The PDK used here is IHP SG13G2 with a modified .lib file: the timing, capacitance and power values were changed, while the .lef, .gds and wire RC files are unchanged. All results below are for the modified .lib, and differ from what the original PDK gives.

**config.mk**
```make
export PLATFORM = ihp-sg13g2
export DESIGN_NAME = refresh_gen
export DESIGN_NICKNAME = d
export VERILOG_FILES = /design/src/rtl/refresh_pkg.sv /design/src/rtl/refresh_tick.sv /design/src/rtl/refresh_gen.sv
export SDC_FILE = /design/constraint.sdc
export NUM_CORES = 1
export LEC_CHECK = 0
export ABC_CLOCK_PERIOD_IN_PS = 1510
export BUFFER_PORTS_ARGS = -buffer_cell sg13g2_buf_2
export CAP_MARGIN = 5
export CORE_MARGIN = 30
export CORE_UTILIZATION = 45
export DETAILED_ROUTE_END_ITERATION = 6
export LIB_FILES = /design/modified/sg13g2_stdcell_typ_1p20V_25C.lib
export PLACE_DENSITY = 0.64
export SLEW_MARGIN = 40
export SYNTH_ARGS = -nofsm -noshare
export SYNTH_HDL_FRONTEND = slang
export SYNTH_SLANG_ARGS = --single-unit
```
**constraint.sdc**
```tcl
create_clock -name CLK -period 1.51 [get_ports CLK]
set_clock_uncertainty 0.15 [all_clocks]
set_input_delay 0 -clock CLK [delete_from_list [all_inputs] [get_ports CLK]]
set_output_delay 0 -clock CLK [all_outputs]
set_load 0.02 [all_outputs]
```
**src/rtl/refresh_pkg.sv**
```systemverilog
// refresh_pkg: shared types and helpers for the DRAM refresh request generator.
package refresh_pkg;

    // Request state machine encoding
    typedef enum logic [1:0] {
        IDLE = 2'd0,
        REQ  = 2'd1,
        URG  = 2'd2,
        GAP  = 2'd3
    } ref_state_t;

    // Width of the owed-refresh counter / status port
    localparam int DEBT_W = 2;

    // Counter width able to hold 0 .. n-1, never narrower than one bit
    function automatic int cnt_width(input int n);
        if (n <= 2) begin
            cnt_width = 1;
        end else begin
            cnt_width = $clog2(n);
        end
    endfunction

endpackage

```
**src/rtl/refresh_tick.sv**
```systemverilog
// refresh_tick: free-running divider that pulses Tick for one cycle every
// REF_PERIOD cycles. Tick is registered and coincides with the counter's
// terminal value, so the first pulse is sampled REF_PERIOD edges after reset.
module refresh_tick
    import refresh_pkg::*;
#(
    parameter int REF_PERIOD = 390
) (
    input  logic CLK,
    input  logic Reset,
    output logic Tick
);

    localparam int              CW       = cnt_width(REF_PERIOD);
    localparam logic [CW-1:0]   CNT_LAST = CW'(REF_PERIOD - 1);
    localparam logic [CW-1:0]   CNT_PRE  = CW'(REF_PERIOD - 2);

    logic [CW-1:0] cnt_r;
    logic          tick_r;

    // Divider counter and registered tick, raised together with the wrap value
    always_ff @(posedge CLK) begin
        if (Reset) begin
            cnt_r  <= '0;
            tick_r <= 1'b0;
        end else begin
            if (cnt_r == CNT_LAST) begin
                cnt_r <= '0;
            end else begin
                cnt_r <= cnt_r + CW'(1);
            end
            tick_r <= (cnt_r == CNT_PRE);
        end
    end

    assign Tick = tick_r;

endmodule

```
**src/rtl/refresh_gen.sv**
```systemverilog
// refresh_gen: DRAM refresh request generator. Counts owed refreshes, raises
// RefReq, escalates to RefUrg when a request ages or debt piles up, and
// inserts a one-cycle gap after every serviced refresh.
// Optional feature macro: REFRESH_DEBT_EN (multi-entry saturating debt counter
// and debt-based escalation). Without it, debt is a single pending bit.
module refresh_gen
    import refresh_pkg::*;
#(
    parameter int REF_PERIOD = 390,
    parameter int URG_DELAY  = 128,
    parameter int MAX_DEBT   = 3
) (
    input  logic              CLK,
    input  logic              Reset,
    input  logic              RefAck,
    output logic              RefReq,
    output logic              RefUrg,
    output logic [DEBT_W-1:0] RefDebt,
    output logic              RefOverrun
);

    localparam int            AW       = cnt_width(URG_DELAY);
    localparam logic [AW-1:0] AGE_LAST = AW'(URG_DELAY - 1);

    logic              tick_s;
    ref_state_t        state_r;
    ref_state_t        state_next_s;
    logic [AW-1:0]     age_r;
    logic [DEBT_W-1:0] debt_r;
    logic [DEBT_W-1:0] debt_next_s;
    logic              overrun_set_s;
    logic              debt_hi_s;
    logic              debt_hi_r;
    logic              req_r;
    logic              urg_r;
    logic              overrun_r;

    refresh_tick #(
        .REF_PERIOD (REF_PERIOD)
    ) u_tick (
        .CLK   (CLK),
        .Reset (Reset),
        .Tick  (tick_s)
    );

`ifdef REFRESH_DEBT_EN
    localparam logic [DEBT_W-1:0] DEBT_MAX = DEBT_W'(MAX_DEBT);

    // Saturating debt update; a tick and an ack in the same cycle cancel out
    always_comb begin
        debt_next_s   = debt_r;
        overrun_set_s = 1'b0;
        if (tick_s && !RefAck) begin
            if (debt_r == DEBT_MAX) begin
                overrun_set_s = 1'b1;
            end else begin
                debt_next_s = debt_r + DEBT_W'(1);
            end
        end else if (RefAck && !tick_s) begin
            if (debt_r != DEBT_W'(0)) begin
                debt_next_s = debt_r - DEBT_W'(1);
            end else begin
                debt_next_s = debt_r;
            end
        end else begin
            debt_next_s = debt_r;
        end
    end

    assign debt_hi_s = (debt_r >= DEBT_W'(2));
`else
    // Single pending bit; a tick that finds it still set is a lost refresh
    always_comb begin
        debt_next_s   = debt_r;
        overrun_set_s = 1'b0;
        if (tick_s && !RefAck) begin
            if (debt_r[0]) begin
                overrun_set_s = 1'b1;
            end else begin
                debt_next_s = DEBT_W'(1);
            end
        end else if (RefAck && !tick_s) begin
            debt_next_s = DEBT_W'(0);
        end else begin
            debt_next_s = debt_r;
        end
    end

    assign debt_hi_s = 1'b0;
`endif

    // Next-state logic; debt escalation uses the registered debt_hi_r flag,
    // so it takes effect two cycles after the tick that raised the debt
    always_comb begin
        state_next_s = state_r;
        case (state_r)
            IDLE: begin
                if (debt_r != DEBT_W'(0)) begin
                    state_next_s = REQ;
                end else begin
                    state_next_s = IDLE;
                end
            end
            REQ: begin
                if (RefAck) begin
                    state_next_s = GAP;
                end else if ((age_r == AGE_LAST) || debt_hi_r) begin
                    state_next_s = URG;
                end else begin
                    state_next_s = REQ;
                end
            end
            URG: begin
                if (RefAck) begin
                    state_next_s = GAP;
                end else begin
                    state_next_s = URG;
                end
            end
            GAP: begin
                if (debt_r != DEBT_W'(0)) begin
                    state_next_s = REQ;
                end else begin
                    state_next_s = IDLE;
                end
            end
            default: begin
                state_next_s = IDLE;
            end
        endcase
    end

    // State register
    always_ff @(posedge CLK) begin
        if (Reset) begin
            state_r <= IDLE;
        end else begin
            state_r <= state_next_s;
        end
    end

    // Debt, age counter, overrun flag and outputs decoded from the next state
    always_ff @(posedge CLK) begin
        if (Reset) begin
            debt_r    <= '0;
            debt_hi_r <= 1'b0;
            age_r     <= '0;
            req_r     <= 1'b0;
            urg_r     <= 1'b0;
            overrun_r <= 1'b0;
        end else begin
            debt_r    <= debt_next_s;
            debt_hi_r <= debt_hi_s;
            if ((state_r == REQ) && (state_next_s == REQ)) begin
                age_r <= age_r + AW'(1);
            end else begin
                age_r <= '0;
            end
            req_r     <= (state_next_s == REQ) || (state_next_s == URG);
            urg_r     <= (state_next_s == URG);
            overrun_r <= overrun_r | overrun_set_s;
        end
    end

    assign RefReq     = req_r;
    assign RefUrg     = urg_r;
    assign RefDebt    = debt_r;
    assign RefOverrun = overrun_r;

endmodule

```
**ihp-sg13g2_excerpts/config.mk**
```make
# Excerpt of ihp-sg13g2/config.mk
# The design's config.mk overrides what is set with ?=.
export DONT_USE_CELLS += \
sg13g2_lgcp_1 \
sg13g2_sighold \
sg13g2_slgcp_1 \
sg13g2_dfrbp_2
export IO_PLACER_V ?= Metal2
export IO_PLACER_H ?= Metal3
export MIN_ROUTING_LAYER    ?= Metal2
export MAX_ROUTING_LAYER    ?= Metal5
```
**ihp-sg13g2_excerpts/tech.lef**
```lef
# Excerpt of ihp-sg13g2/lef/sg13g2_tech.lef
LAYER Metal2
  TYPE ROUTING ;
  DIRECTION VERTICAL ;
  PITCH 0.48 ;
  WIDTH 0.20 ;
END Metal2
LAYER Metal3
  TYPE ROUTING ;
  DIRECTION HORIZONTAL ;
  PITCH 0.42 ;
  WIDTH 0.20 ;
END Metal3
LAYER Metal4
  TYPE ROUTING ;
  DIRECTION VERTICAL ;
  PITCH 0.48 ;
  WIDTH 0.20 ;
END Metal4
LAYER Metal5
  TYPE ROUTING ;
  DIRECTION HORIZONTAL ;
  PITCH 0.42 ;
  WIDTH 0.20 ;
END Metal5
# Excerpt of ihp-sg13g2/lef/sg13g2_stdcell.lef
SITE CoreSite
  CLASS CORE ;
  SIZE 0.48 BY 3.78 ;
END CoreSite
```
**ihp-sg13g2_excerpts/setRC.tcl**
```tcl
# Excerpt of ihp-sg13g2/setRC.tcl
# Resistance in kohm and capacitance in pF, per um of wire. Final timing uses extracted values instead.
set_layer_rc -layer Metal2 -resistance 2.53519E-03 -capacitance 1.69121E-04
set_layer_rc -layer Metal3 -resistance 1.54329E-03 -capacitance 1.82832E-04
set_layer_rc -layer Metal4 -resistance 6.31424E-04 -capacitance 1.66454E-04
set_layer_rc -layer Metal5 -resistance 6.84051E-04 -capacitance 8.57431E-05
set_wire_rc -signal -resistance 2.07259E-03 -capacitance 1.73072E-04
set_wire_rc -clock -resistance 2.48603E-03 -capacitance 1.44812E-04
```
**ihp-sg13g2_excerpts/modified/cells.lib**
```liberty
/* Modified .lib (not the original IHP SG13G2 values) */
/* An excerpt, not the whole library; the values are the modified ones that the flow read. It holds,
   for a selection of cell families, the type with the most instances after synthesis of the first
   run. Some cells of the worst setup path after layout of the first run are included. Delay tables
   are given for some arcs of that path, cut to the rows and columns near its slews and loads. Of an
   arc's conditions, only those that set its delay on the path are kept. The other tables are
   samples, cut to their first index points. Other cells, attributes and tables are omitted. */
/* /design/modified/sg13g2_stdcell_typ_1p20V_25C.lib (modified) */
library (sg13g2_stdcell_typ_1p20V_25C) {
  delay_model : table_lookup;
  capacitive_load_unit (1,pf);
  leakage_power_unit : "1pW";
  time_unit : "1ns";
  voltage_unit : "1V";
  nom_voltage : 1.2;
  power_lut_template (POWER_7x7ds1) {
    variable_1 : input_transition_time;
    variable_2 : total_output_net_capacitance;
  }
  lu_table_template (TIMING_DELAY_7x7ds1) {
    variable_1 : input_net_transition;
    variable_2 : total_output_net_capacitance;
  }
  power_lut_template (passive_POWER_7x1ds1) {
    variable_1 : input_transition_time;
  }
  cell (sg13g2_a221oi_1) {
    area : 14.5152;
    cell_leakage_power : 263.62;
    pin (Y) {
      direction : "output";
      function : "!((A1*A2)+(B1*B2)+C1)";
      timing () {
        related_pin : "B1";
        timing_sense : negative_unate;
        timing_type : combinational;
        when : "(A1 * !A2 * B2 * !C1)";
        cell_fall (TIMING_DELAY_7x7ds1) {
          index_1 ("0.174, 0.3294, 0.6408");
          index_2 ("0.001, 0.0234, 0.039");
          values ( \
            "0.116772, 0.264264, 0.346145", \
            "0.150325, 0.335671, 0.430464", \
            "0.196842, 0.442921, 0.562187" \
          );
        }
      }
      internal_power () {
        related_pin : "C1";
        rise_power (POWER_7x7ds1) {
          index_1 ("0.0186, 0.0966, 0.174");
          index_2 ("0.001, 0.0234, 0.039");
          values ( \
            "0.00732256, 0.00793651, 0.00793855", \
            "0.00704103, 0.00746694, 0.00753489", \
            "0.00730549, 0.00747667, 0.00741797" \
          );
        }
      }
    }
    pin (A1) {
      direction : "input";
      capacitance : 0.00296655;
      rise_capacitance : 0.00294125;
      fall_capacitance : 0.00299185;
    }
    pin (A2) {
      direction : "input";
      capacitance : 0.00300247;
      rise_capacitance : 0.00305076;
      fall_capacitance : 0.00295419;
    }
    pin (B1) {
      direction : "input";
      capacitance : 0.00292453;
      rise_capacitance : 0.00291621;
      fall_capacitance : 0.00293285;
    }
    pin (B2) {
      direction : "input";
      capacitance : 0.00302059;
      rise_capacitance : 0.00308525;
      fall_capacitance : 0.00295594;
    }
    pin (C1) {
      direction : "input";
      capacitance : 0.0028559;
      rise_capacitance : 0.00293337;
      fall_capacitance : 0.00277843;
    }
  }
  cell (sg13g2_and2_1) {
    area : 9.072;
    cell_leakage_power : 254.579;
    pin (X) {
      direction : "output";
      function : "(A*B)";
      timing () {
        related_pin : "A";
        timing_sense : positive_unate;
        timing_type : combinational;
        cell_rise (TIMING_DELAY_7x7ds1) {
          index_1 ("0.0966, 0.174, 0.3294");
          index_2 ("0.0234, 0.039, 0.0648");
          values ( \
            "0.235543, 0.296621, 0.397121", \
            "0.266273, 0.327667, 0.428179", \
            "0.312154, 0.373205, 0.473199" \
          );
        }
      }
    }
    pin (A) {
      direction : "input";
      capacitance : 0.00279682;
      rise_capacitance : 0.00279881;
      fall_capacitance : 0.00279481;
    }
    pin (B) {
      direction : "input";
      capacitance : 0.00278973;
      rise_capacitance : 0.00284845;
      fall_capacitance : 0.00273101;
    }
  }
  cell (sg13g2_and4_1) {
    area : 14.5152;
    pin (X) {
      direction : "output";
      function : "(A*B*C*D)";
      timing () {
        related_pin : "C";
        timing_sense : positive_unate;
        timing_type : combinational;
        cell_rise (TIMING_DELAY_7x7ds1) {
          index_1 ("0.0186, 0.0966");
          index_2 ("0.001, 0.0234, 0.039, 0.0648");
          values ( \
            "0.189948, 0.306449, 0.369617, 0.471075", \
            "0.229579, 0.346485, 0.410099, 0.511434" \
          );
        }
      }
    }
    pin (A) {
      direction : "input";
      capacitance : 0.00260675;
      rise_capacitance : 0.00259204;
      fall_capacitance : 0.00262145;
    }
    pin (B) {
      direction : "input";
      capacitance : 0.00274537;
      rise_capacitance : 0.00278329;
      fall_capacitance : 0.00270744;
    }
    pin (C) {
      direction : "input";
      capacitance : 0.00274031;
      rise_capacitance : 0.00278847;
      fall_capacitance : 0.00269215;
    }
    pin (D) {
      direction : "input";
      capacitance : 0.00274907;
      rise_capacitance : 0.00280761;
      fall_capacitance : 0.00269051;
    }
  }
  cell (sg13g2_buf_1) {
    area : 7.2576;
    cell_leakage_power : 107.007;
    pin (X) {
      direction : "output";
      function : "A";
      timing () {
        related_pin : "A";
        timing_sense : positive_unate;
        timing_type : combinational;
        cell_rise (TIMING_DELAY_7x7ds1) {
          index_1 ("0.0186, 0.0966");
          index_2 ("0.001, 0.0234");
          values ( \
            "0.0412517, 0.0957114", \
            "0.0688687, 0.123859" \
          );
        }
      }
    }
    pin (A) {
      direction : "input";
      capacitance : 0.00219549;
      rise_capacitance : 0.00222395;
      fall_capacitance : 0.00216703;
    }
  }
  cell (sg13g2_dfrbpq_1) {
    area : 48.9888;
    cell_leakage_power : 903.613;
    pin (Q) {
      direction : "output";
      function : "IQ";
      timing () {
        related_pin : "CLK";
        timing_sense : non_unate;
        timing_type : rising_edge;
        cell_rise (TIMING_DELAY_7x7ds1) {
          index_1 ("0.0186, 0.0966, 0.174");
          index_2 ("0.001, 0.0234");
          values ( \
            "0.139118, 0.197185", \
            "0.172556, 0.231135", \
            "0.195401, 0.253873" \
          );
        }
      }
    }
    pin (CLK) {
      direction : "input";
      capacitance : 0.0026035;
      rise_capacitance : 0.00279119;
      fall_capacitance : 0.00238453;
      internal_power () {
        rise_power (passive_POWER_7x1ds1) {
          index_1 ("0.0186, 0.0966");
          values ( \
            "0.0115991, 0.0111935" \
          );
        }
      }
    }
    pin (D) {
      direction : "input";
      capacitance : 0.00133444;
      rise_capacitance : 0.00132496;
      fall_capacitance : 0.00134394;
    }
    pin (RESET_B) {
      direction : "input";
      capacitance : 0.00478146;
      rise_capacitance : 0.00479079;
      fall_capacitance : 0.00477368;
    }
    ff (IQ,IQN) {
      clear : "RESET_B'";
      clocked_on : "CLK";
      next_state : "D";
    }
  }
  cell (sg13g2_inv_1) {
    area : 5.4432;
    cell_leakage_power : 111.516;
    pin (Y) {
      direction : "output";
      function : "!(A)";
      timing () {
        related_pin : "A";
        timing_sense : negative_unate;
        timing_type : combinational;
        cell_rise (TIMING_DELAY_7x7ds1) {
          index_1 ("0.0186, 0.0966, 0.174");
          index_2 ("0.001, 0.0234");
          values ( \
            "0.0248833, 0.102725", \
            "0.0481984, 0.154129", \
            "0.0598458, 0.194846" \
          );
        }
      }
    }
    pin (A) {
      direction : "input";
      capacitance : 0.0030395;
      rise_capacitance : 0.00309435;
      fall_capacitance : 0.00298465;
    }
  }
  cell (sg13g2_nand2_1) {
    area : 7.2576;
    cell_leakage_power : 125.931;
    pin (Y) {
      direction : "output";
      function : "!(A*B)";
      timing () {
        related_pin : "A";
        timing_sense : negative_unate;
        timing_type : combinational;
        cell_rise (TIMING_DELAY_7x7ds1) {
          index_1 ("0.0186, 0.0966");
          index_2 ("0.001, 0.0234, 0.039");
          values ( \
            "0.0238539, 0.0912033, 0.136601", \
            "0.0458909, 0.135989, 0.183006" \
          );
        }
      }
      internal_power () {
        related_pin : "B";
        rise_power (POWER_7x7ds1) {
          index_1 ("0.0186, 0.0966, 0.174");
          index_2 ("0.001, 0.0234");
          values ( \
            "0.00224424, 0.00241398", \
            "0.00206872, 0.00225736", \
            "0.00220257, 0.00218641" \
          );
        }
      }
    }
    pin (A) {
      direction : "input";
      capacitance : 0.00265506;
      rise_capacitance : 0.00269343;
      fall_capacitance : 0.00261668;
    }
    pin (B) {
      direction : "input";
      capacitance : 0.00273987;
      rise_capacitance : 0.00284835;
      fall_capacitance : 0.00263138;
    }
  }
  cell (sg13g2_nor3_1) {
    area : 9.072;
    cell_leakage_power : 120.757;
    pin (Y) {
      direction : "output";
      function : "!(A+B+C)";
      timing () {
        related_pin : "A";
        timing_sense : negative_unate;
        timing_type : combinational;
        cell_rise (TIMING_DELAY_7x7ds1) {
          index_1 ("0.0186, 0.0966, 0.174");
          index_2 ("0.001, 0.0234, 0.039");
          values ( \
            "0.0644839, 0.231506, 0.346199", \
            "0.0859656, 0.254507, 0.36956", \
            "0.0990116, 0.272734, 0.387967" \
          );
        }
      }
    }
    pin (A) {
      direction : "input";
      capacitance : 0.00343252;
      rise_capacitance : 0.00338595;
      fall_capacitance : 0.00347907;
    }
    pin (B) {
      direction : "input";
      capacitance : 0.00344538;
      rise_capacitance : 0.00343442;
      fall_capacitance : 0.00345634;
    }
    pin (C) {
      direction : "input";
      capacitance : 0.00330459;
      rise_capacitance : 0.00339285;
      fall_capacitance : 0.00321633;
    }
  }
  cell (sg13g2_o21ai_1) {
    area : 9.072;
    cell_leakage_power : 160.833;
    pin (Y) {
      direction : "output";
      function : "!((A1+A2)*B1)";
      timing () {
        related_pin : "A1";
        timing_sense : negative_unate;
        timing_type : combinational;
        cell_rise (TIMING_DELAY_7x7ds1) {
          index_1 ("0.0186, 0.0966");
          index_2 ("0.001, 0.0234, 0.039");
          values ( \
            "0.090236, 0.301896, 0.446828", \
            "0.12872, 0.345643, 0.490957" \
          );
        }
      }
    }
    pin (A1) {
      direction : "input";
      capacitance : 0.00424815;
      rise_capacitance : 0.00436487;
      fall_capacitance : 0.00413144;
    }
    pin (A2) {
      direction : "input";
      capacitance : 0.00420916;
      rise_capacitance : 0.0044447;
      fall_capacitance : 0.00397361;
    }
    pin (B1) {
      direction : "input";
      capacitance : 0.00404413;
      rise_capacitance : 0.00415752;
      fall_capacitance : 0.00393075;
    }
  }
  cell (sg13g2_or3_1) {
    area : 12.7008;
    cell_leakage_power : 118.265;
    pin (X) {
      direction : "output";
      function : "(A+B+C)";
      timing () {
        related_pin : "A";
        timing_sense : positive_unate;
        timing_type : combinational;
        cell_rise (TIMING_DELAY_7x7ds1) {
          index_1 ("0.0186, 0.0966");
          index_2 ("0.001, 0.0234");
          values ( \
            "0.0948979, 0.19433", \
            "0.155, 0.255011" \
          );
        }
      }
    }
    pin (A) {
      direction : "input";
      capacitance : 0.00345033;
      rise_capacitance : 0.0034644;
      fall_capacitance : 0.00343627;
    }
    pin (B) {
      direction : "input";
      capacitance : 0.00336175;
      rise_capacitance : 0.00341063;
      fall_capacitance : 0.00331287;
    }
    pin (C) {
      direction : "input";
      capacitance : 0.0031961;
      rise_capacitance : 0.00332419;
      fall_capacitance : 0.00306802;
    }
  }
  cell (sg13g2_tiehi) {
    area : 7.2576;
    cell_leakage_power : 61.5501;
    pin (L_HI) {
      direction : "output";
      function : "1";
    }
  }
  cell (sg13g2_xor2_1) {
    area : 14.5152;
    cell_leakage_power : 225.477;
    pin (X) {
      direction : "output";
      function : "(A^B)";
      timing () {
        related_pin : "A";
        timing_sense : non_unate;
        timing_type : combinational;
        cell_rise (TIMING_DELAY_7x7ds1) {
          index_1 ("0.0186, 0.0966, 0.174");
          index_2 ("0.001, 0.0234");
          values ( \
            "0.0798676, 0.259307", \
            "0.118782, 0.304323", \
            "0.142596, 0.342217" \
          );
        }
      }
    }
    pin (A) {
      direction : "input";
      capacitance : 0.00551546;
      rise_capacitance : 0.0055811;
      fall_capacitance : 0.0054498;
    }
    pin (B) {
      direction : "input";
      capacitance : 0.00493019;
      rise_capacitance : 0.0050081;
      fall_capacitance : 0.00485227;
    }
  }
}
```
(results with the modified .lib)
## Use of the excerpt's cells after synthesis of the first run

Instances and area:

| cell type | count | total area (sq um) |
|---|---|---|
| dfrbpq_1 | 23 | 1126.7 |
| a221oi_1 | 11 | 159.7 |
| nand2_1 | 11 | 79.8 |
| o21ai_1 | 8 | 72.6 |
| nor3_1 | 7 | 63.5 |
| or3_1 | 5 | 63.5 |
| inv_1 | 5 | 27.2 |
| buf_1 | 4 | 29.0 |
| xor2_1 | 3 | 43.5 |
| and2_1 | 3 | 27.2 |
| and4_1 | 1 | 14.5 |
| tiehi | 1 | 7.3 |
| types not in the excerpt (13) | 36 | 353.8 |
| total | 118 | 2068.4 |

## Slew, load and delay along the final worst setup path of the first run

Loads are pin plus wire capacitance. Wire resistance can move a delay away from a plain table lookup.

| launch | value |
|---|---|
| path type | register to register |
| clock arrival at the launching flip-flop | 0.1561 ns |

Arcs:

| cell type | pins | edge in and out | input wire delay (ns) | input slew (ns) | fanout | output load (pF) | arc delay (ns) |
|---|---|---|---|---|---|---|---|
| dfrbpq_1 | CLK->Q | rise->rise | 0.0000 | 0.0526 | 4 | 0.0181 | 0.1982 |
| and4_1 | C->X | rise->rise | 0.0002 | 0.0724 | 6 | 0.0260 | 0.3445 |
| and2_1 | A->X | rise->rise | 0.0003 | 0.1725 | 6 | 0.0286 | 0.2859 |
| a221oi_1 | B1->Y | rise->fall | 0.0001 | 0.1746 | 1 | 0.0029 | 0.1293 |

| at the end point | value |
|---|---|
| data arrival time | 1.1146 ns |
| data required time | 1.3948 ns |
| path slack | 0.2802 ns |

(results with the modified .lib)
==> flow_summary.yaml, run 1 <==
placed_design:
  dp_slack_ns: 0.285
  port_buffers: 6
  place.gp.congestion: 0.469
  hpwlAfterDp_um: 2160
route:
  ant_nets: 0
  wl_per_cell_um: 19.1
  via_per_inst: 5.86
  drc: 0
  first_pass_iters: 4
  vias: 896
  drt-initial-drc-count: 67
  routed_wl_um: 2930
timing:
  slew_headroom_pct: 86.1
  min_period_over_period_pct: 81.4
  min_period_ns: 1.23
  holdWs_ns: 0.140
  setup-tns-final_ns: 0
  fin_ws_ns: 0.280
  rsz0062_at_grt: "no"
  finalMaxSlewViolations: 0
  clock.fmax_mhz: 813
  drv_fanout: 0
  worstMarginPinSlew_ns: 0.349
  final-setup-viol-count: 0
  hold_violations: 0
floorplanning:
  dieArea_mm2: 0.0163
  core_area_mm2: 0.00432
  ios: 8
  initial_core_util_pct: 47.9
  dieWidth_um: 128
  fp.dieH_um: 128
  taps: 0
  num_rows: 17
power_and_ir_drop:
  peakVddDrop_uv: 1230
  pwr_density_cell_mw_per_mm2: 479
  p_leak_nw: 149
cells_and_area:
  n_antenna_cell: 0
  layout-drive-gt1-share_pct: 8.50
  fillerInstances: 237
  layout.nets: 157
  area_growth_pct: 14.4
global_route:
  grt_pass1_wl_um: 4560
  grtUsageTotal_pct: 2.54
  first_global_vias: 822
  grt_max_degree: 9
  antenna_found_initial: 0
  overflow: 0
logic_synthesis:
  ys_types: 25
  synth_seq_cells: 23
  yosys_warnings: 1
  ys_seq_area_share_pct: 54.5
  syn_area_mm2: 0.00207
  avgSynthCellArea_um2: 17.5
  synth.largest_area_cell: "dfrbpq_1"
  ys_top_cells_by_area: "dfrbpq_1 54%, a221oi_1 7.7%, nand2_1 3.9%"
  synth_top_area_share_pct: 54.5
  netlist_instances: 118
clock_network:
  cts_tree: "built"
  clk_pin_slew_ns: 0.05
  cts.repair.resized: 0
  cts_made_buffers: 5
  cts_sinks: 23
  clock_latency_ns: 0.16
  cts.htree.levels: 2
  clockBufferDepth: 2
  cts_root_buffer: "buf_2"
flow_run:
  maxCapViolations: 0
worst_setup_path:
  worstPathRequired_ns: 1.39
  cp-start-kind: "flop"
  crit_type: "flop to flop"
  rr_worst_depth: 3
  worstPathMaxFanout: 6
  worstSetupEndpointType: "flop"
  worstPathArrival_ns: 1.11
worst_hold_path:
  min-delay-path-class: "flop to flop"
  whs_path_depth: 1
run_status:
  outcome: "finished clean"
state kept, by name, summed over array words and instances, names as in the netlist:
signal        count
RefOverrun        1
state_r           2
u_tick.cnt_r      9
RefReq            1
u_tick.Tick       1
RefUrg            1
age_r             7
RefDebt           1
metrics by stage:
stage | cells | total power [mW] | util (%) | instance area [um2]
6_report | 153 | 1.13 | 54.8 | 2370
4_1_cts | 153 | 1.14 | 54.8 | 2370
3_3_place_gp | 144 | 0.910 | 52.4 | 2260
2_1_floorplan | 140 | 0.903 | - | 2230
3_5_place_dp | 144 | 0.910 | 52.4 | 2260
5_1_grt | 153 | 1.16 | 54.8 | 2370
cell type report:
cell class              instances  area [um2]  area share [%]
tie cells                      24         174            7.36
multi-input cells              81         844            35.7
clock buffers                   6        54.4            2.30
flip-flops and latches         23        1130            47.6
repair buffers                 14         140            5.90
inverters                       5        27.2            1.15
worst max-delay path, stage by stage, from the launching register on:
cell and delay [ns]:
dfrbpq_1 0.20, and4_1 0.34, and2_1 0.29, a221oi_1 0.13
path summary, 6_finish.rpt:
kind / from / slack [ns] / end
max: age_r[2] / 0.28 / state_r[0]
max reg2reg: age_r[2] / 0.28 / state_r[0]
min: age_r[0] / 0.14 / age_r[0]
min reg2reg: age_r[0] / 0.14 / age_r[0]
cells in the final DEF (no fill, tap or decap), drive strengths merged, types with 2 or more instances in the layout:
cell type / count
a221oi: 11
nand3b: 2
nor3: 7
xor2: 3
inv: 5
buf: 17
and2: 3
or2: 4
xnor2: 2
or3: 5
a21oi: 3
o21ai: 8
dfrbpq: 23
nand2b: 5
dlygate4sd3: 3
nand2: 11
nand4: 3
tiehi: 23
nor2: 6
nand3: 3
nor2b: 2
synth_stat cells, drive strengths merged:
cell    count
xor2        3
xnor2       2
nand4       3
nor2b       2
inv         5
a221oi     11
nand3       3
nand3b      2
o21ai       8
tielo       1
or3         5
buf         7
nand2b      5
dfrbpq     23
and3        1
and4        1
or2         4
nand2      11
nor3        7
nor4        1
tiehi       1
nor2        6
a21oi       3
and2        3
cells by family (layout without fill, tap and decap cells):
kind of cell | after synthesis | count (layout) | share of synthesized area [%]
other cells | 2 | 24 | 0.702
simple gates | 54 | 54 | 24.7
buf+inv | 12 | 25 | 4.04
xor+xnor | 5 | 5 | 3.51
flops | 23 | 23 | 54.5
compound gates | 22 | 22 | 12.5
what timing repair did:
action,4_1_cts,5_1_grt
hold buffers,3,0
hold endpoints to repair,8,0
setup buffers,0,0
per-layer routing:
layer / global-route usage [%] / vias up / wire length [um]
Metal5: 0 / - / 0
Metal3: 3.91 / 18 / 1310
Metal1: - / 488 / -
Metal4: 0 / 0 / 60
Metal2: 6.55 / 390 / 1560
report_power, final:
group | switching [mW] | internal (mW)
clock network | 0.121 | 0.109
registers | 0.00438 | 0.866
logic | 0.0182 | 0.0133
(Power assumes the default switching activity.)
==> run 2, diff against run 1 <==
ABC_AREA = 1   (was default)
ABC_CLOCK_PERIOD_IN_PS = 1100   (was 1510)
PLACE_DENSITY = 0.67   (was 0.64)
clock period = 1.1 ns   (was 1.51 ns; I/O delays follow)
(results with the modified .lib)
==> flow_summary.yaml, run 2 <==
placed_design:
  port_buffers: 6
  place.gp.congestion: 0.481
  hpwlAfterDp_um: 1990
  placed_area_mm2: 0.00223
logic_synthesis:
  synthMuxAreaShare_pct: 0
  synth.largest_area_cell: "dfrbpq_1"
  ys_top_cells_by_area: "dfrbpq_1 57%, nor2_1 8.8%, inv_1 6.6%"
  synth-xor-area-share_pct: 2.19
  synth_comb_area_leader: "simple AND/OR/NAND/NOR gates"
  ys_types: 21
  synth_common_cells: "24 x inv_1, 24 x nor2_1, 23 x dfrbpq_1, 9 x nor2b_1, 9 x nor3_1"
  ys_seq_area_share_pct: 56.8
  yosys_warnings: 1
  yosys.area_share.simple_pct: 30.7
  netlist_instances: 126
  synth_seq_cells: 23
  syn_area_mm2: 0.00198
  synth-compound-area-share_pct: 2.29
  avgSynthCellArea_um2: 15.8
  synthFlopType: "dfrbpq_1"
  synth_top_area_share_pct: 56.8
cells_and_area:
  layout.nets: 177
  largest_reg_flops: 9
  layout-drive-gt1-share_pct: 17.3
  area_growth_pct: 20.2
  final_area_mm2: 0.00239
  n_antenna_cell: 0
  top_register: "u_tick.cnt_r"
  final_cell_mix: "23 x tiehi, 23 x inv_1, 23 x nor2_1"
  fillerInstances: 233
  reg.largest.list: "u_tick.cnt_r: 9 flops, age_r: 7 flops, state_r: 2 flops"
floorplanning:
  dieWidth_um: 126
  initial_core_util_pct: 47.0
  num_rows: 17
  core_area_mm2: 0.00423
  fp.dieH_um: 126
  taps: 0
  dieArea_mm2: 0.0160
  ios: 8
timing:
  finalMaxSlewViolations: 0
  min_period_ns: 1.09
  min_period_over_period_pct: 98.9
  hold_violations: 0
  drv_fanout: 0
  worstMarginPinSlew_ns: 0.137
  clock.fmax_mhz: 919
  rsz0062_at_grt: "yes"
  slew_headroom_pct: 94.5
  final-setup-viol-count: 0
power_and_ir_drop:
  sequentialPowerShare_pct: 77.1
  peakVddDrop_uv: 7060
  swShare_pct: 12.1
  p_sw_mw: 0.187
  p_int_mw: 1.36
  finalPower_mw: 1.55
  p_leak_nw: 141
  pwr_density_cell_mw_per_mm2: 649
  p_comb_share_pct: 3.0
  p_clk_share_pct: 19.9
route:
  drc: 0
  wl_metal3_um: 914
  ant_nets: 0
  via_per_inst: 4.66
  vias: 807
  dr_wl_metal4_um: 79
  metal2_length_um: 1680
  first_pass_iters: 4
  wl_per_cell_um: 15.4
  drt-initial-drc-count: 29
  routed_wl_um: 2670
worst_setup_path:
  crit_type: "flop to flop"
  worstPathRequired_ns: 1.01
  worstSetupEndpointType: "flop"
  crit_start: "age_r[0]"
  r2r-start: "age_r[0]"
  rr_endpoint: "age_r[5]"
  r2r_slack_ns: 0.01
  rr_worst_depth: 9
  worstPathMaxFanout: 7
  cp-start-kind: "flop"
  worstPathArrival_ns: 0.99
global_route:
  first_global_vias: 782
  antenna_found_initial: 0
  grt_pass1_wl_um: 4230
  grtUsageTotal_pct: 2.45
  grt_max_degree: 8
  overflow: 0
worst_hold_path:
  hold-path-endpoint: "RefOverrun"
  whs_path_depth: 2
  min-delay-path-class: "flop to flop"
  hp-start: "RefOverrun"
clock_network:
  clk_pin_slew_ns: 0.05
  cts_tree: "built"
  cts_root_buffer: "buf_2"
  cts_sinks: 23
  clockBufferDepth: 2
  clock_latency_ns: 0.16
  cts_made_buffers: 5
  cts.htree.levels: 2
run_status:
  outcome: "finished clean"
flow_run:
  maxCapViolations: 0
## run 2: cell count changes after synthesis, moves of 4 or more
cell and delta:
a221oi_1 -11, or2_1 -4, or3_1 -5, nor2_1 +18, nand2_2 +5, inv_1 +19
nor2b_1 +7, nand2_1 -6, o21ai_1 -7
## run 2: cell families after synthesis
group,count (synthesis)
AND/OR/NAND/NOR,67
other,2
buffers and inverters,26
XOR/XNOR,3
flip-flops,23
AO/OA/AOI/OAI,5
## run 2: stage by stage
step / util (%) / setup TNS (ns) / setup WS (ns) / instances / hold slack (ns)
after detailed placement: 52.7 / 0 / 0.0208 / 158 / -0.0245
after CTS: 54.8 / 0 / 0.00856 / 166 / 0.0947
final: 56.5 / 0 / 0.0122 / 173 / 0.117
after global placement: 52.7 / 0 / 0.0438 / 158 / -0.0249
after global routing: 56.5 / -0.864 / -0.0945 / 173 / 0.110
after floorplan: - / 0 / 0.103 / 148 / -0.102
## run 2: what timing repair did
action                                  4_1_cts  5_1_grt
endpoints found under the setup margin        0       12
gates resized for setup                       0        7
hold endpoints to repair                     14        0
hold buffers                                  2        0
setup buffers                                 0        7
## run 2: area by class of cell
cell class / instances / area, um2 / share of cell area [%]
clock buffers: 6 / 54.4 / 2.28
tie cells: 24 / 174 / 7.30
inverters: 24 / 132 / 5.55
flip-flops and latches: 23 / 1130 / 47.4
repair buffers: 21 / 183 / 7.68
multi-input cells: 75 / 711 / 29.8
## run 2: critical path, cell delays in order, from the launching register on
cell,delay [ns]
dfrbpq_2,0.18
nand2_2,0.07
nor3_2,0.10
nand2_2,0.10
nor3_2,0.12
nor2b_1,0.06
nor2b_2,0.06
nor2b_2,0.04
nand2_2,0.08
nor2b_1,0.04
## run 2: routing by layer
| metal | part of all wire, % | vias to the layer above | GRT usage [%] |
|---|---|---|---|
| Metal4 | 3.0 | 0 | 0 |
| Metal2 | 63 | 317 | 6.68 |
| Metal5 | 0 | - | 0 |
| Metal1 | - | 474 | - |
| Metal3 | 34 | 16 | 3.48 |
## run 2: worst max-delay path by stage
| stage | endpoint | slack [ns] | depth (start not counted) |
|---|---|---|---|
| floorplan | age_r[0] | 0.10 | 9 |
| global placement | age_r[1] | 0.04 | 9 |
| detailed placement | age_r[1] | 0.02 | 9 |
| CTS | RefReq | 0.009 | 8 |
| global route | RefReq | -0.09 | 8 |
| finish | age_r[5] | 0.01 | 9 |
## run 2: power by group through the flow
stage,combinational [mW],sequential (mW),clock [mW]
global route,0.0522,1.19,0.344
floorplan,0.0273,1.21,0
finish,0.0463,1.19,0.308
detailed placement,0.0379,1.21,0
global placement,0.0373,1.21,0
CTS,0.0440,1.19,0.323
==> run 3, diff against run 2 <==
CORE_UTILIZATION = 43   (was 45)
PLACE_DENSITY = 0.64   (was 0.67)
(results with the modified .lib)
==> flow_summary.yaml, run 3 (same netlist as run 2, synthesis figures left out) <==
route:
  ant_nets: 0
  via_per_inst: 4.65
  drt-initial-drc-count: 18
  drc: 0
  vias: 791
  routed_wl_um: 2690
  wl_per_cell_um: 15.8
  first_pass_iters: 4
timing:
  slew_headroom_pct: 94.7
  min_period_ns: 1.08
  setup-tns-final_ns: 0
  drv_fanout: 0
  clock.fmax_mhz: 927
  fin_ws_ns: 0.0213
  min_period_over_period_pct: 98.1
  rsz0062_at_grt: "yes"
  worstMarginPinSlew_ns: 0.133
  finalMaxSlewViolations: 0
  final-setup-viol-count: 0
  hold_violations: 0
global_route:
  grt_max_degree: 8
  grtUsageTotal_pct: 2.17
  antenna_found_initial: 0
  use_metal2_pct: 5.39
  global_route.usage.metal3_pct: 3.49
  grt.busiest_layer: "Metal2"
  first_global_vias: 752
  overflow: 0
  grt_pass1_wl_um: 3890
  grt_util_metal4_pct: 0
worst_setup_path:
  r2r_slack_ns: 0.02
  worstPathMaxFanout: 7
  worstPathArrival_ns: 0.99
  cp-start-kind: "flop"
  crit_type: "flop to flop"
  worstSetupEndpointType: "flop"
  worstPathRequired_ns: 1.01
cells_and_area:
  final_cell_mix: "24 x nor2_1, 23 x tiehi, 23 x inv_1"
  top_register: "u_tick.cnt_r"
  area_growth_pct: 20.6
  n_antenna_cell: 0
  reg.largest.list: "u_tick.cnt_r: 9 flops, age_r: 7 flops, state_r: 2 flops"
  instances_no_fill: 170
  layout.nets: 174
  largest_reg_flops: 9
  layout-drive-gt1-share_pct: 19.4
  final_common_cell: "nor2_1"
  final_area_mm2: 0.00239
power_and_ir_drop:
  pwr_density_cell_mw_per_mm2: 647
  finalPower_mw: 1.55
  p_leak_nw: 149
  peakVddDrop_uv: 3170
flow_run:
  maxCapViolations: 0
clock_network:
  cts_tree: "built"
  cts_sinks: 23
  cts.htree.levels: 2
  cts_made_buffers: 5
  clk_pin_slew_ns: 0.05
  clock_latency_ns: 0.15
  cts_root_buffer: "buf_2"
  clockBufferDepth: 2
placed_design:
  port_buffers: 6
  place.gp.congestion: 0.463
  placed_area_mm2: 0.00222
  dp_cells: 155
  hpwlAfterDp_um: 1920
  dp_slack_ns: 0.00791
floorplanning:
  fp.dieH_um: 128
  dieArea_mm2: 0.0164
  core_area_mm2: 0.00435
  dieWidth_um: 128
  ios: 8
  taps: 0
  num_rows: 17
  initial_core_util_pct: 45.6
worst_hold_path:
  min-delay-path-class: "flop to flop"
run_status:
  outcome: "finished clean"
==> run 3: repair_timing <==
action	4_1_cts	5_1_grt
resized for setup	0	9
endpoints found under the hold margin	14	0
setup buffers	1	6
hold buffers	2	0
endpoints found under the setup margin	2	12
pin swaps	1	5
==> run 3: report_power, final <==
group | total, mW | switching, mW | internal [mW]
registers | 1.20 | 0.00508 | 1.19
logic | 0.0462 | 0.0238 | 0.0224
clock network | 0.303 | 0.153 | 0.149
total | 1.55 | 0.182 | 1.36
==> run 3: cell type report <==
cell class / count / area, um2
Fill cell: 248 / 1960
Sequential cell: 23 / 1130
Multi-Input combinational cell: 75 / 722
Timing Repair Buffer: 18 / 176
Tie cell: 24 / 174
Inverter: 24 / 132
Clock buffer: 6 / 54.4
==> run 3: final timing paths <==
| check | startpoint | to | cells after the start |
|---|---|---|---|
| min reg2reg | u_tick.cnt_r[0] | u_tick.cnt_r[0] | 1 |
| max | age_r[0] | age_r[5] | 9 |
| max reg2reg | age_r[0] | age_r[5] | 9 |
| min | u_tick.cnt_r[0] | u_tick.cnt_r[0] | 1 |
==> run 3: worst max-delay path, cell delays in order, from the launching register on <==
cell and delay [ns]:
dfrbpq_2 0.18, nand2_2 0.07, nor3_2 0.10, nand2_2 0.09, nor3_2 0.12, nor2b_2 0.05
nor2b_2 0.05, nor2b_2 0.03, nand2_2 0.08, nor2b_1 0.04
==> run 3: per-stage QoR <==
stage,hold slack (ns),util [%]
6_report,0.0957,55.0
5_1_grt,0.103,55.0
4_1_cts,0.104,53.3
3_5_place_dp,-0.0266,51.1
3_3_place_gp,-0.0281,51.1
2_1_floorplan,-0.102,-
==> run 3: routing by layer <==
metal   vias up  routed length [um]  part of all wire, %
Metal5        -                   0                    0
Metal4        0                 109                  4.1
Metal3       10                1050                   39
Metal2      315                1530                   57
Metal1      466                   -                    -
